==> src/rtl/mips_pkg.sv <==
// Shared MIPS pipeline constants and payload types.
package mips_pkg;

  localparam int unsigned INSTR_W = 32;
  localparam int unsigned ADDR_W  = 32;

  // sll $0,$0,0 doubles as the pipeline bubble
  localparam logic [INSTR_W-1:0] NOP_INSTR        = 32'h0000_0000;
  localparam logic [ADDR_W-1:0]  DEFAULT_RESET_PC = 32'h0000_0000;
  localparam logic [ADDR_W-1:0]  PC_STEP          = 32'd4;

  // One fetched instruction together with the address it came from
  typedef struct packed {
    logic               valid;
    logic [INSTR_W-1:0] instr;
    logic [ADDR_W-1:0]  pc;
  } fetch_entry_t;

endpackage

==> src/rtl/fetch_skid_buffer.sv <==
// One-entry skid register holding an instruction response that arrived
// while the pipeline was stalled.
//   clk, rst_n        : clock, async active-low reset
//   capture           : load instr/pc and mark the entry valid
//   clear             : invalidate the entry (wins over capture)
//   in_instr, in_pc   : response to capture
//   valid, instr, pc  : held entry
module fetch_skid_buffer
  import mips_pkg::*;
(
  input  logic               clk,
  input  logic               rst_n,
  input  logic               capture,
  input  logic               clear,
  input  logic [INSTR_W-1:0] in_instr,
  input  logic [ADDR_W-1:0]  in_pc,
  output logic               valid,
  output logic [INSTR_W-1:0] instr,
  output logic [ADDR_W-1:0]  pc
);

  // Capture/hold/clear register; clear has priority
  always_ff @(posedge clk or negedge rst_n) begin
    if (!rst_n) begin
      valid <= 1'b0;
      instr <= NOP_INSTR;
      pc    <= '0;
    end else if (clear) begin
      valid <= 1'b0;
    end else if (capture) begin
      valid <= 1'b1;
      instr <= in_instr;
      pc    <= in_pc;
    end
  end

endmodule

==> src/rtl/fetch_unit.sv <==
// Instruction-fetch front end: PC register, synchronous imem requests,
// stall skid capture, branch/jump redirect with bubble insertion, IF/ID.
//   clk, rst_n                  : clock, async active-low reset
//   stall                       : hold PC and IF/ID this cycle
//   branch_taken, branch_target : taken branch resolved in ID
//   jump, jump_target           : j/jal in ID (wins over branch)
//   imem_req, imem_addr         : read request / address this cycle
//   imem_rdata                  : data for last cycle's request
//   ifid_instr/pc4/valid        : IF/ID pipeline register
module fetch_unit
  import mips_pkg::*;
#(
  parameter logic [ADDR_W-1:0] RESET_PC = DEFAULT_RESET_PC
) (
  input  logic               clk,
  input  logic               rst_n,
  input  logic               stall,
  input  logic               branch_taken,
  input  logic [ADDR_W-1:0]  branch_target,
  input  logic               jump,
  input  logic [ADDR_W-1:0]  jump_target,
  output logic               imem_req,
  output logic [ADDR_W-1:0]  imem_addr,
  input  logic [INSTR_W-1:0] imem_rdata,
  output logic [INSTR_W-1:0] ifid_instr,
  output logic [ADDR_W-1:0]  ifid_pc4,
  output logic               ifid_valid
);

  logic [ADDR_W-1:0]  pc_q;
  logic               f2_valid;
  logic [ADDR_W-1:0]  f2_pc;
  logic               skid_valid;
  logic [INSTR_W-1:0] skid_instr;
  logic [ADDR_W-1:0]  skid_pc;
  logic               redirect;
  logic [ADDR_W-1:0]  target;
  fetch_entry_t       src;

  // Stall masks the redirect: the hazard unit stalls while operands are unresolved
  assign redirect  = (branch_taken | jump) & ~stall;
  assign target    = jump ? jump_target : branch_target;
  assign imem_req  = rst_n & ~stall;
  assign imem_addr = pc_q;

  // IF/ID source: a held skid entry is older than the response on the bus
  always_comb begin
    src = '{valid: 1'b0, instr: NOP_INSTR, pc: f2_pc};
    if (skid_valid) begin
      src = '{valid: 1'b1, instr: skid_instr, pc: skid_pc};
    end else if (f2_valid) begin
      src = '{valid: 1'b1, instr: imem_rdata, pc: f2_pc};
    end
  end

  // PC and in-flight request tracking
  always_ff @(posedge clk or negedge rst_n) begin
    if (!rst_n) begin
      pc_q     <= RESET_PC;
      f2_valid <= 1'b0;
      f2_pc    <= '0;
    end else if (stall) begin
      f2_valid <= 1'b0;
    end else if (redirect) begin
      pc_q     <= target;
      f2_valid <= 1'b0;
    end else begin
      pc_q     <= pc_q + PC_STEP;
      f2_valid <= 1'b1;
      f2_pc    <= pc_q;
    end
  end

  // IF/ID register; bubbles keep the previous pc4
  always_ff @(posedge clk or negedge rst_n) begin
    if (!rst_n) begin
      ifid_instr <= NOP_INSTR;
      ifid_pc4   <= '0;
      ifid_valid <= 1'b0;
    end else if (!stall) begin
      if (redirect || !src.valid) begin
        ifid_instr <= NOP_INSTR;
        ifid_valid <= 1'b0;
      end else begin
        ifid_instr <= src.instr;
        ifid_pc4   <= src.pc + PC_STEP;
        ifid_valid <= 1'b1;
      end
    end
  end

  // Any non-stalled cycle either consumes or discards the skid entry
  fetch_skid_buffer u_skid (
    .clk      (clk),
    .rst_n    (rst_n),
    .capture  (stall & f2_valid),
    .clear    (~stall),
    .in_instr (imem_rdata),
    .in_pc    (f2_pc),
    .valid    (skid_valid),
    .instr    (skid_instr),
    .pc       (skid_pc)
  );

endmodule

==> config.mk <==
export PLATFORM = asap7
export DESIGN_NAME = fetch_unit
export DESIGN_NICKNAME = d
export VERILOG_FILES = /design/src/rtl/mips_pkg.sv /design/src/rtl/fetch_skid_buffer.sv /design/src/rtl/fetch_unit.sv
export SDC_FILE = /design/constraint.sdc
export NUM_CORES = 1
export LEC_CHECK = 0
export BUFFER_PORTS_ARGS = -buffer_cell BUFx4_ASAP7_75t_R
export CAP_MARGIN = 20
export CORE_MARGIN = 2
export CORE_UTILIZATION = 40
export CORNER = TC
export CTS_CLUSTER_DIAMETER = 15
export DETAILED_ROUTE_END_ITERATION = 10
export PLACE_DENSITY_LB_ADDON = 0.3
export SLEW_MARGIN = 20
export SYNTH_ARGS = -nofsm -noshare
export SYNTH_HDL_FRONTEND = slang
export SYNTH_SLANG_ARGS = --single-unit
==> constraint.sdc <==
# times in ps, capacitances in fF
create_clock -name clk -period 540 [get_ports clk]
set_input_delay 108 -clock clk [delete_from_list [all_inputs] [get_ports clk]]
set_output_delay 108 -clock clk [all_outputs]
set_load 0.5 [all_outputs]
* Yosys cells after proc, flatten, opt, wreduce, memory -nomap -nowiden *
Index checks and enable logic that the tools add are counted.

cells by class
  equality and inequality tests = 1
  multiplexer cells = 10
  shift-type cells = 0
  add/sub/neg operators = 2
  multipliers = 0
  reduce and logical (&&, ||, !) cells = 5
  bitwise gates (word level) = 7
  $lt $le $gt $ge = 0
  div/mod/pow operators = 0

operator list
  kind                     number
  $mux W65                 2
  $mux W32                 3
  $add A32 B3 Y32 const B  2
  $reduce_and A2 Y1        3
  $mux W1                  5
  $and A1 B1 Y1            3
  $not A1 Y1               3
  $ne A2 B1 Y1 const B     1
  $logic_not A1 Y1         1
  $logic_or A1 B1 Y1       1
  $or A1 B1 Y1             1

storage, ports and cells
  memories = 0
  register bits = 195
  bits in writable memories = 0
  memory bits (read-only) = 0
  bits in latches = 0

* Depth between registers and ports, before layout *
Gate-level depths: netlist of the first run.

  depth after elaboration = 6
  depth in mapped cells = 8
  gate-level depth less buffers = 6

* By module *
Synthesis of the first run repeated with hierarchy kept, for this count alone.

second synthesis, totals
  cell total of the unflattened synthesis = 1148
  area, all modules = 159.899 sq um

modules (own cells, without submodules)
  module             seq. area each (sq um)  cells each  instances  area each (sq um)
  fetch_unit         49.280                  866         1          116.480
  fetch_skid_buffer  24.640                  282         1          43.419

* Worst setup path after synthesis of the first run *
OpenSTA, ideal clock, no wires.

  kind = reg2reg
  from = reg pc_q[5] (netlist: imem_addr[5])
  to = reg pc_q[21] (netlist: imem_addr[21])
  data arrival time = 320.4 ps
  stages on the path, launching flop included = 8
  period minus slack after synthesis = 341.9 ps
  setup slack = 198.1 ps
  required time = 518.4 ps
  buffers on the path = 1
  cell sequence = DFFASRHQNx1 OR5x1 OR4x1 BUFx3 OR4x1 OR4x1 AO21x1 NAND2x1

on the way
  longest elaborated chain between the ends = 2

ends and longest elaborated chain
  item                    RTL line          RTL
  from (decl)             fetch_unit.sv:30  logic [ADDR_W-1:0] pc_q;
  from (signal assigned)  fetch_unit.sv:65  pc_q <= target;
  from (signal assigned)  fetch_unit.sv:68  pc_q <= pc_q + PC_STEP;
  $add A32 B3 Y32         fetch_unit.sv:68
  $mux W32                fetch_unit.sv:64  end else if (redirect) begin

Every way passes these cells.
A chain may end at the register's enable or synchronous reset.

* Worst setup path after layout of the first run *
  from = reg u_skid.valid
  to = reg ifid_pc4[31]

on the way
  longest elaborated chain between the ends = 5
  elaborated cells between the ends (all ways) = 6

ends and longest elaborated chain
  item                                                     RTL line                 RTL
  from (decl)                                              fetch_skid_buffer.sv:17  output logic valid,
  from (signal assigned)                                   fetch_skid_buffer.sv:25  valid <= 1'b0;
  from (signal assigned)                                   fetch_skid_buffer.sv:29  valid <= 1'b0;
  from (signal assigned)                                   fetch_skid_buffer.sv:31  valid <= 1'b1;
  $mux W65 (*)                                             fetch_unit.sv:49         if (skid_valid) begin
  branches (longest 4 deep; another with $add A32 B3 Y32)  -
  to (signal assigned)                                     fetch_unit.sv:86         ifid_pc4 <= src.pc + PC_STEP;
  to (decl)                                                fetch_unit.sv:26         output logic [ADDR_W-1:0] ifid_pc4,

Mark *: on every way between the ends.

==> qor.txt, run 1 <==
CTS tree: done
Worst-Margin Slew: 226.7 ps
Dpl cells: 1574
Worst Hold Class: input pin to async pin
Synthesized flop and latch total: 195
Initial DRC count: 284
Via density: 7.236
Seq/Total Area, Yosys: 0.4757
Area Overhead vs Synth: 22.55%
Pwr/cell area: 6438 nW/um^2
Fillers: 2000
Die Wd: 23.71 um
Std-Cell Rows: 72
Status: completed
Final Instance Area: 190.4 sq um
Worst-Skew Late Latency: 89 ps
RSZ-0062 raised after global routing: no
GRT Total Usage: 0.08198
Setup Skew: 6.563 ps
Max Cap Violations: 0
Routed WL: 3832 um
Initial Util: 0.4067
CTS Root Cell: BUFx4
Max Fanout on Critical Path: 34
Critical path arrival: 488 ps
Post-DP HPWL: 2793 um
Yosys cell types: 33
Setup Fix Bufs, Post-CTS: 0
Fmax: 2.446 GHz
First-pass GRT wire length: 5878 um
Syn Area/Cell: 0.1418 sq um
Largest net degree at the start of global routing: 130
Dpl cell area: 184.6 sq um
Max rail drop VDD: 2254 uV
CTS sink cnt: 195
Critical path type: flip-flop to flip-flop
DR pass1 iterations: 4
GPL Wtd Cong: 0.5885
Share of layout cells above drive strength 1: 0.2975
Fin cells: 1606
Clk slew on worst S/H paths: 21 ps
Startpoint types: flip-flop
Synthesized area: 155.4 sq um
Core Region: 382.1 sq um
Final setup fails: 0
Yosys top cell by area: DFFASRHQNx1
Vias in the first global route: 10.43k
Number of remaining DRC errors: 0
Final min period: 408.8 ps
Syn Inst Count: 1096
Gr ovfl total: 0
Hold Fails Final Rpt: 0
Slew Viols, Final: 0
Synthesis warning total: 1
IO Port Bufs: 198
WP data required: 620 ps
Setup TNS: 0 ps
Hold Buf Count CTS: 0
Die Y: 23.71 um
Maximum level of the CTS H-tree: 4
Antenna-violating nets left: 0
Routed len/inst: 2.386 um
Via count: 11.62k
Max clock buf depth: 2
Top cell type's share of synthesized area: 0.4757
Die footprint: 562.2 sq um
Total CTS buffers: 17
ANT cells: 0
Nets: 1550
Crit end category: flip-flop
P_leak: 134.8 nW
Synth area leaders: DFFASRHQNx1 (48%), AO21x1 (6.9%), AO22x1 (6.1%), OA21x2 (4.9%), INVx1 (4.2%)
I/O pin count: 199
Crit share post-route: 0.7570
Post-cts gate resize count: 0
Slew HR: 0.2917
-- cell families after synthesis --
family                 Yosys count  synth area share
AO/OA/AOI/OAI                  365            0.2576
XOR/XNOR                        21           0.02177
buffers and inverters          225           0.07797
flip-flops                     195            0.4757
other                            1         0.0002815
AND/OR/NAND/NOR                289            0.1666
-- critical path, cell delays in order, from the launching register on --
cell	delay [ps]
DFFASRHQNx1	70
BUFx3	47
OR2x2	33
OA33x2	38
OR4x1	71
OR4x1	61
OR4x1	39
OA211x2	38
-- final timing paths --
path                                start  slack (ps)               end  cells past startpoint
max reg2reg                  u_skid.valid         131      ifid_pc4[31]                      7
max in group asynchronous           rst_n         378      ifid_pc4[25]                      2
min reg2reg                 u_skid.pc[31]          57     u_skid.pc[31]                      1
max                          u_skid.valid         131      ifid_pc4[31]                      7
min in group clk           imem_rdata[30]          49  u_skid.instr[30]                      2
min                                 rst_n          16     ifid_instr[1]                      1
-- stage by stage --
step	hold WS (ps)	worst slack (ps)	total power [mW]	utilization
2_1_floorplan	54.75	198.1	0.7798	-
3_3_place_gp	57.01	139.4	0.9040	0.4830
3_5_place_dp	57.45	137.3	0.9078	0.4830
4_1_cts	14.51	129.8	1.234	0.4984
5_1_grt	10.24	118.7	1.272	0.4984
6_report	16.25	131.2	1.226	0.4984
-- layer usage --
metal  wire, um  share of wire  GRT usage
M5          174          0.045    0.02865
M2         1535           0.40     0.1981
M6            0              0          0
M3         1682           0.44     0.1437
M4          439           0.11    0.03592
M7            0              0          0
-- layout make-up --
class | count | area (sq um) | share of cell area
Timing Repair Buffer | 215 | 22.00 | 0.1155
Clock inverter | 14 | 2.289 | 0.01202
Inverter | 150 | 6.590 | 0.03461
Tap cell | 144 | 4.199 | 0.02205
Sequential cell | 195 | 73.92 | 0.3882
Clock buffer | 18 | 3.572 | 0.01876
Multi-Input combinational cell | 675 | 69.33 | 0.3641
Tie cell | 195 | 8.529 | 0.04479
-- sequential cells by signal, summed over array words and instances (netlist names) --
name / cells
f2_valid: 1
f2_pc: 32
imem_addr: 32
u_skid.valid: 1
ifid_instr: 32
ifid_valid: 1
ifid_pc4: 32
u_skid.pc: 32
u_skid.instr: 32
-- Yosys cell counts --
cell / number
AO32x1: 9
OA21x2: 74
AO21x1: 122
AOI22x1: 7
AND2x2: 49
OR4x1: 23
AO221x1: 9
NOR2x1: 17
OR2x2: 23
TIEHIx1: 1
BUFx4f: 1
OA211x2: 11
NAND2x1: 64
OAI22x1: 2
NOR3x1: 1
BUFx2: 71
AO22x2: 1
OA31x2: 2
XNOR2x2: 5
OAI21x1: 13
AND3x1: 65
OA33x2: 2
XOR2x2: 15
BUFx3: 3
OR5x1: 7
INVx1: 150
AO222x2: 3
OR3x1: 40
AOI21x1: 37
AOI211x1: 1
DFFASRHQNx1: 195
AO22x1: 72
XNOR2x1: 1
-- report_power, final --
group | leakage [nW] | switching (mW) | internal [mW]
sequential | 34.1 | 0.0681 | 0.462
combinational | 93.5 | 0.156 | 0.211
clock | 7.13 | 0.176 | 0.153
-- layout by cell type, fill, tap and decap left out, types with 2 or more instances in the layout --
cell type	count
OAI22x1	2
OA21x2	74
AO222x2	3
AO221x1	9
INVx3	2
OR4x1	23
OR5x1	7
CKINVDCx5p33	2
BUFx4	198
NOR2x1	17
CKINVDCx6p67	2
OA211x2	11
AO32x1	9
BUFx6f	3
OA31x2	2
AOI21x1	37
TIEHIx1	195
AO21x1	121
XOR2x2	15
AND3x1	65
AOI22x1	7
AND2x2	49
NAND2x1	64
OAI21x1	13
BUFx10	18
INVx2	2
OR2x2	23
BUFx3	13
DFFASRHQNx1	195
AO22x1	72
OR3x1	40
INVx5	3
XNOR2x2	5
INVx4	4
INVx1	148
OA33x2	2
No activity file was read; power rests on OpenSTA's default activity.
==> run 2: changes to the inputs <==
--- a/config.mk
+++ b/config.mk
@@ -5,6 +5,7 @@
 export SDC_FILE = /design/constraint.sdc
 export NUM_CORES = 1
 export LEC_CHECK = 0
+export ABC_AREA = 1
 export BUFFER_PORTS_ARGS = -buffer_cell BUFx4_ASAP7_75t_R
 export CAP_MARGIN = 20
 export CORE_MARGIN = 2
==> constraint.sdc (replaced) <==
# times in ps, capacitances in fF
create_clock -name clk -period 330 [get_ports clk]
set_input_delay 66 -clock clk [delete_from_list [all_inputs] [get_ports clk]]
set_output_delay 66 -clock clk [all_outputs]
set_load 0.5 [all_outputs]
==> qor.txt, run 2 <==
Status: finished, violations left (was completed)
Failing checks: max-slew violations
First-pass GRT wire length: 6422 um (was 5878 um)
Worst-Skew Late Latency: 93 ps (was 89 ps)
Top cell type's share of synthesized area: 0.4092 (was 0.4757)
Commonest cells after routing, fill and taps aside: NAND2x1 (218), INVx1 (199), BUFx4 (198) (was BUFx4 (198), DFFASRHQNx1 (195), TIEHIx1 (195))
Synth Flop Type: DFFASRHQNx1 (unchanged)
Critical path type: flip-flop to flip-flop (unchanged)
Hold Path Origin: branch_target[0]
Synthesized area: 180.7 sq um (was 155.4 sq um)
Slew HR: -0.1828 (was 0.2917)
Fin cells: 1995 (was 1606)
Seq/Total Area, Yosys: 0.4092 (was 0.4757)
Worst reg2reg setup slack: 0.5 ps (was 131 ps)
Maximum level of the CTS H-tree: 4 (unchanged)
FFs w/ async S/R, synth: 1.000 (unchanged)
Routed len/inst: 2.102 um (was 2.386 um)
Commonest non-fill, non-tap cell in the layout: NAND2x1 (was BUFx4)
Synthesized flop and latch total: 195 (unchanged)
Max Cap Violations: 0 (unchanged)
RSZ-0062 raised after global routing: yes (was no)
Max rail drop VDD: 3395 uV (was 2254 uV)
Final min period: 329.5 ps (was 408.8 ps)
Core Region: 445.8 sq um (was 382.1 sq um)
Final setup fails: 0 (unchanged)
Worst-Margin Slew: 378.5 ps (was 226.7 ps)
CTS sink cnt: 195 (unchanged)
CP startpoint: u_skid.valid (unchanged)
Via count: 12.93k (was 11.62k)
Setup Skew: 6.470 ps (was 6.563 ps)
Fmax: 3.035 GHz (was 2.446 GHz)
Via density: 6.480 (was 7.236)
WP data required: 401 ps (was 620 ps)
Syn Inst Count: 1371 (was 1096)
Yosys cell types: 37 (was 33)
Total CTS buffers: 17 (unchanged)
Area Overhead vs Synth: 24.81% (was 22.55%)
Dpl cell area: 214.0 sq um (was 184.6 sq um)
Pwr/cell area: 9343 nW/um^2 (was 6438 nW/um^2)
CTS Root Cell: BUFx4 (unchanged)
Critical path arrival: 401 ps (was 488 ps)
Initial Util: 0.4053 (was 0.4067)
Core Util, Final: 0.5058 (was 0.4984)
Max Fanout on Critical Path: 8 (was 34)
Count leader, synth: NAND2x1 (was DFFASRHQNx1)
Largest net degree at the start of global routing: 178 (was 130)
P_leak: 163.9 nW (was 134.8 nW)
Reg2Reg Launch Point: u_skid.valid (unchanged)
Vias in the first global route: 11.73k (was 10.43k)
I/O pin count: 199 (unchanged)
Slew Viols, Final: 42 (was 0)
Synth area leaders: DFFASRHQNx1 (41%), NAND2x1 (11%), NOR2x1 (7.2%), AO21x1 (5.7%), AO22x1 (5.4%) (was DFFASRHQNx1 (48%), AO21x1 (6.9%), AO22x1 (6.1%), OA21x2 (4.9%), INVx1 (4.2%))
IO Port Bufs: 198 (unchanged)
Crit end category: flip-flop (unchanged)
Initial DRC count: 199 (was 284)
Top cells by instance count after synthesis: NAND2x1 (224), INVx1 (199), DFFASRHQNx1 (195) (was DFFASRHQNx1 (195), INVx1 (150), AO21x1 (122))
Routed WL: 4194 um (was 3832 um)
Hold Fails Final Rpt: 0 (unchanged)
Dpl cells: 1912 (was 1574)
CTS tree: done (unchanged)
Antenna-violating nets left: 0 (unchanged)
Yosys top cell by area: DFFASRHQNx1 (unchanged)
DR pass1 iterations: 4 (unchanged)
Gr ovfl total: 0 (unchanged)
Final Instance Area: 225.5 sq um (was 190.4 sq um)
GPL Wtd Cong: 0.5552 (was 0.5885)
Clk slew on worst S/H paths: 19 ps (was 21 ps)
Synthesis warning total: 1 (unchanged)
Startpoint types: flip-flop (unchanged)
Number of remaining DRC errors: 0 (unchanged)
Share of layout cells above drive strength 1: 0.2790 (was 0.2975)
Die Wd: 25.25 um (was 23.71 um)
Nets: 1928 (was 1550)
Max clock buf depth: 2 (unchanged)
Worst Hold Class: input pin to flip-flop (was input pin to async pin)
GRT Total Usage: 0.07852 (was 0.08198)
Die footprint: 637.7 sq um (was 562.2 sq um)
ANT cells: 0 (unchanged)
Syn Area/Cell: 0.1318 sq um (was 0.1418 sq um)
Die Y: 25.25 um (was 23.71 um)
Post-DP HPWL: 3185 um (was 2793 um)
Std-Cell Rows: 78 (was 72)
Crit share post-route: 0.9985 (was 0.7570)
## run 2: cell count changes in the layout (fill, tap and decap cells not counted), moves of 26 or more
cell,change
NAND2x1,+154
NOR2x1,+128
INVx1,+51
BUFx3,+44
BUFx2,+35
OA21x2,-35
OAI21x1,+33
NOR2x2,+26
## run 2: cells by family (layout without fill, tap and decap cells)
kind of cell / count (synthesis) / count (layout) / synth area share
simple gates: 552 / 552 / 0.2871
compound gates: 333 / 333 / 0.2003
buf+inv: 273 / 547 / 0.08732
flops: 195 / 195 / 0.4092
xor+xnor: 17 / 17 / 0.01590
other cells: 1 / 195 / 0.0002421
## run 2: final timing paths
check / end / cells past startpoint
hold / removal: imem_addr[0] / 3
hold reg to reg: ifid_pc4[0] / 1
setup / recovery: ifid_pc4[18] / 10
setup reg to reg: ifid_pc4[18] / 10
min in group asynchronous: ifid_instr[25] / 3
max in group asynchronous: ifid_pc4[20] / 3
## run 2: layer usage
metal  GRT usage  vias up  routed length, um
M7             0        -                  0
M1             -     5094                  -
M4       0.03662      119                430
M6             0        0                  0
M3        0.1414      648               1881
M5       0.02158        0                137
M2        0.1883     7066               1744
## run 2: per-stage QoR
stage                     TNS [ps]  power [mW]  setup slack, ps  hold WS [ps]
after floorplan                  0       1.321            26.52         44.84
after global placement      -1.290       1.555           -1.290         59.07
after detailed placement    -10.88       1.562           -5.649         59.70
after CTS                        0       2.109           0.4825         12.65
after global routing        -112.5       2.195           -9.765         8.948
final                            0       2.107           0.4932         19.95
## run 2: cell type report
cell class                      instances  area (sq um)
Inverter                              203         9.069
Timing Repair Buffer                  313         32.09
Multi-Input combinational cell        902         91.50
Sequential cell                       195         73.92
Fill cell                            2438         220.3
Clock inverter                         11         1.968
Tie cell                              195         8.529
Tap cell                              156         4.549
Clock buffer                           20         3.849
## run 2: worst max-delay path: stages (launching register included)
cell and delay, ps:
DFFASRHQNx1 63, BUFx6f 32, BUFx4f 28, NOR2x1 19, NOR2x1 22, NOR2x2 22
NAND2x2 26, NOR2x2 26, NAND2x1 23, XOR2x1 23, AO21x2 20
## run 2: repair_timing
item	in CTS	in global routing
endpoints found under the setup margin	5	35
endpoints found under the hold margin	50	0
pin swaps	1	18
setup buffers	0	17
gates cloned	0	1
gates resized for setup	2	25
hold buffers	34	0
## run 2: power breakdown
group          switching, mW  internal, mW
Clock                  0.280         0.261
Sequential            0.0941         0.722
Combinational          0.381         0.369
Total                  0.755          1.35
==> run 3: changes to the inputs <==
--- a/config.mk
+++ b/config.mk
@@ -6,6 +6,7 @@
 export NUM_CORES = 1
 export LEC_CHECK = 0
 export ABC_AREA = 1
+export ABC_CLOCK_PERIOD_IN_PS = 330
 export BUFFER_PORTS_ARGS = -buffer_cell BUFx4_ASAP7_75t_R
 export CAP_MARGIN = 20
 export CORE_MARGIN = 2
@@ -14,6 +15,7 @@
 export CTS_CLUSTER_DIAMETER = 15
 export DETAILED_ROUTE_END_ITERATION = 10
 export PLACE_DENSITY_LB_ADDON = 0.3
+export SETUP_SLACK_MARGIN = 40.0
 export SLEW_MARGIN = 20
 export SYNTH_ARGS = -nofsm -noshare
 export SYNTH_HDL_FRONTEND = slang
==> qor.txt, run 3 (same netlist as run 2, synthesis figures left out) <==
Worst reg2reg setup slack: 7 ps (was 0.5 ps)
Die footprint: 637.7 sq um (unchanged)
M3 Usage GRT: 0.1496 (was 0.1414)
Routed WL: 4407 um (was 4194 um)
Post-DP HPWL: 3275 um (was 3185 um)
Startpoint types: flip-flop (unchanged)
Core Region: 445.8 sq um (unchanged)
P_leak: 178.6 nW (was 163.9 nW)
WP data required: 399 ps (was 401 ps)
Gr busiest metal: M2 (unchanged)
Final setup fails: 0 (unchanged)
Max Fanout on Critical Path: 11 (was 8)
Largest net degree at the start of global routing: 182 (was 178)
Clk slew on worst S/H paths: 19 ps (about the same)
Final Instance Area: 234.2 sq um (was 225.5 sq um)
Core Util, Final: 0.5254 (was 0.5058)
Max Cap Violations: 0 (unchanged)
Die Y: 25.25 um (unchanged)
Fin cells: 2057 (was 1995)
Max clock buf depth: 2 (unchanged)
Worst R2R Path Depth: 10 (unchanged)
Critical path arrival: 392 ps (was 401 ps)
Via density: 6.563 (was 6.480)
Fmax: 3.094 GHz (was 3.035 GHz)
GRT Total Usage: 0.08065 (was 0.07852)
Slew Viols, Final: 0 (was 42)
Global-route M4 utilization: 0.03098 (was 0.03662)
Hold Fails Final Rpt: 0 (unchanged)
DR pass1 iterations: 3 (was 4)
Status: completed (was finished, violations left)
GPL Wtd Cong: 0.5524 (was 0.5552)
Worst Hold Class: input pin to flip-flop (unchanged)
CP max stage delay: 74 ps (was 63 ps)
Worst slack at placement: -7.000 ps (was -5.649 ps)
Initial DRC count: 339 (was 199)
I/O pin count: 199 (unchanged)
First-pass GRT wire length: 6642 um (was 6422 um)
Vias in the first global route: 11.84k (was 11.73k)
RSZ-0062 raised after global routing: yes (unchanged)
CTS tree: done (unchanged)
CP max-delay cell: DFFASRHQNx1 (unchanged)
GR Util M2: 0.1944 (was 0.1883)
Gr ovfl total: 0 (unchanged)
Dpl cell area: 217.2 sq um (was 214.0 sq um)
Commonest non-fill, non-tap cell in the layout: NAND2x1 (unchanged)
Antenna-violating nets left: 0 (unchanged)
Std-Cell Rows: 78 (unchanged)
Slew HR: 0.4987 (was -0.1828)
Via count: 13.50k (was 12.93k)
Die Wd: 25.25 um (unchanged)
Worst path cell trace: BUFx6f -> BUFx6f -> NAND2x2 -> NAND2x2 -> NAND2x2 -> NOR2x2 -> NAND3x2 -> NOR2x1 -> XOR2x2 -> AOI21x1 (was BUFx6f -> BUFx4f -> NOR2x1 -> NOR2x1 -> NOR2x2 -> NAND2x2 -> NOR2x2 -> NAND2x1 -> XOR2x1 -> AO21x2)
Pwr/cell area: 9336 nW/um^2 (was 9343 nW/um^2)
Total CTS buffers: 17 (unchanged)
Setup TNS: 0 ps (unchanged)
Setup Skew: 6.848 ps (was 6.470 ps)
Area Overhead vs Synth: 29.66% (was 24.81%)
Number of remaining DRC errors: 0 (unchanged)
Routed len/inst: 2.142 um (was 2.102 um)
Crit end category: flip-flop (unchanged)
Crit share post-route: 0.9795 (was 0.9985)
Nets: 1989 (was 1928)
Dpl cells: 1937 (was 1912)
Initial Util: 0.4053 (unchanged)
CTS sink cnt: 195 (unchanged)
Pwr Total: 2.187 mW (was 2.107 mW)
Share of layout cells above drive strength 1: 0.3272 (was 0.2790)
Worst-Margin Slew: 160.4 ps (was 378.5 ps)
Commonest cells after routing, fill and taps aside: NAND2x1 (202), BUFx4 (199), DFFASRHQNx1 (195), TIEHIx1 (195), INVx1 (183) (was NAND2x1 (218), INVx1 (199), BUFx4 (198))
Max rail drop VDD: 4169 uV (was 3395 uV)
Worst-Skew Late Latency: 91 ps (was 93 ps)
CP dominant cell by count: NAND2x2
Critical path type: flip-flop to flip-flop (unchanged)
IO Port Bufs: 198 (unchanged)
Final worst slack: 6.761 ps (was 0.4932 ps)
Final min period: 323.2 ps (was 329.5 ps)
CTS Root Cell: BUFx4 (unchanged)
ANT cells: 0 (unchanged)
Hold depth: 2 (was 3)
Worst hold slack: 8.820 ps (was 19.95 ps)
Maximum level of the CTS H-tree: 4 (unchanged)
run 3: cell count changes in the layout (fill, tap and decap cells not counted), moves of 3 or more:
cell and change:
AND2x2 -4, AND2x4 +4, BUFx2 -3, BUFx3 +55, BUFx6f +4, INVx1 -16, INVx2 +16, INVx5 +3
NAND2x1 -16, NAND2x2 +16, NOR2x1 -12, NOR2x2 +12
run 3: report_power, final:
| part | total [mW] | internal (mW) | leakage [nW] | switching (mW) |
|---|---|---|---|---|
| logic | 0.810 | 0.404 | 138 | 0.406 |
| registers | 0.815 | 0.721 | 32.5 | 0.0932 |
| clock network | 0.562 | 0.272 | 7.60 | 0.290 |
| total | 2.19 | 1.40 | 179 | 0.790 |
run 3: path summary, 6_finish.rpt:
kind | to | startpoint
worst max register to register | ifid_pc4[19] | u_skid.valid
worst min register to register | ifid_pc4[5] | ifid_pc4[5]
worst min-delay path | u_skid.instr[31] | imem_rdata[31]
worst max-delay path | ifid_pc4[19] | u_skid.valid
min in group asynchronous | u_skid.instr[23] | rst_n
max in group asynchronous | imem_addr[9] | rst_n
run 3: area by class of cell:
cell class | count | area (sq um)
Fill cell | 2351 | 211.6
Tie cell | 195 | 8.529
Timing Repair Buffer | 372 | 38.11
Clock buffer | 20 | 3.951
Sequential cell | 195 | 73.92
Inverter | 203 | 9.302
Tap cell | 156 | 4.549
Multi-Input combinational cell | 902 | 93.73
Clock inverter | 12 | 1.968
Timing Repair inverter | 2 | 0.1750
run 3: what timing repair did:
action	4_1_cts	5_1_grt
setup buffers	21	25
hold buffers	2	30
hold endpoints to repair	14	30
pin swaps	9	32
gates cloned	2	7
gates resized for setup	32	46
setup endpoints to repair	86	83
run 3: worst max-delay path: cells and delay by family (launching register included):
| kind | cells | cell delay [ps] |
|---|---|---|
| buf+inv | 2 | 61 |
| xor+xnor | 1 | 29 |
| simple gates | 6 | 119 |
| compound gates | 1 | 11 |
| flops | 1 | 74 |
run 3: routing by layer:
metal / part of all wire / wire (um)
M7: 0 / 0
M6: 0 / 0
M5: 0.029 / 129
M4: 0.10 / 462
M3: 0.46 / 2043
M2: 0.40 / 1771
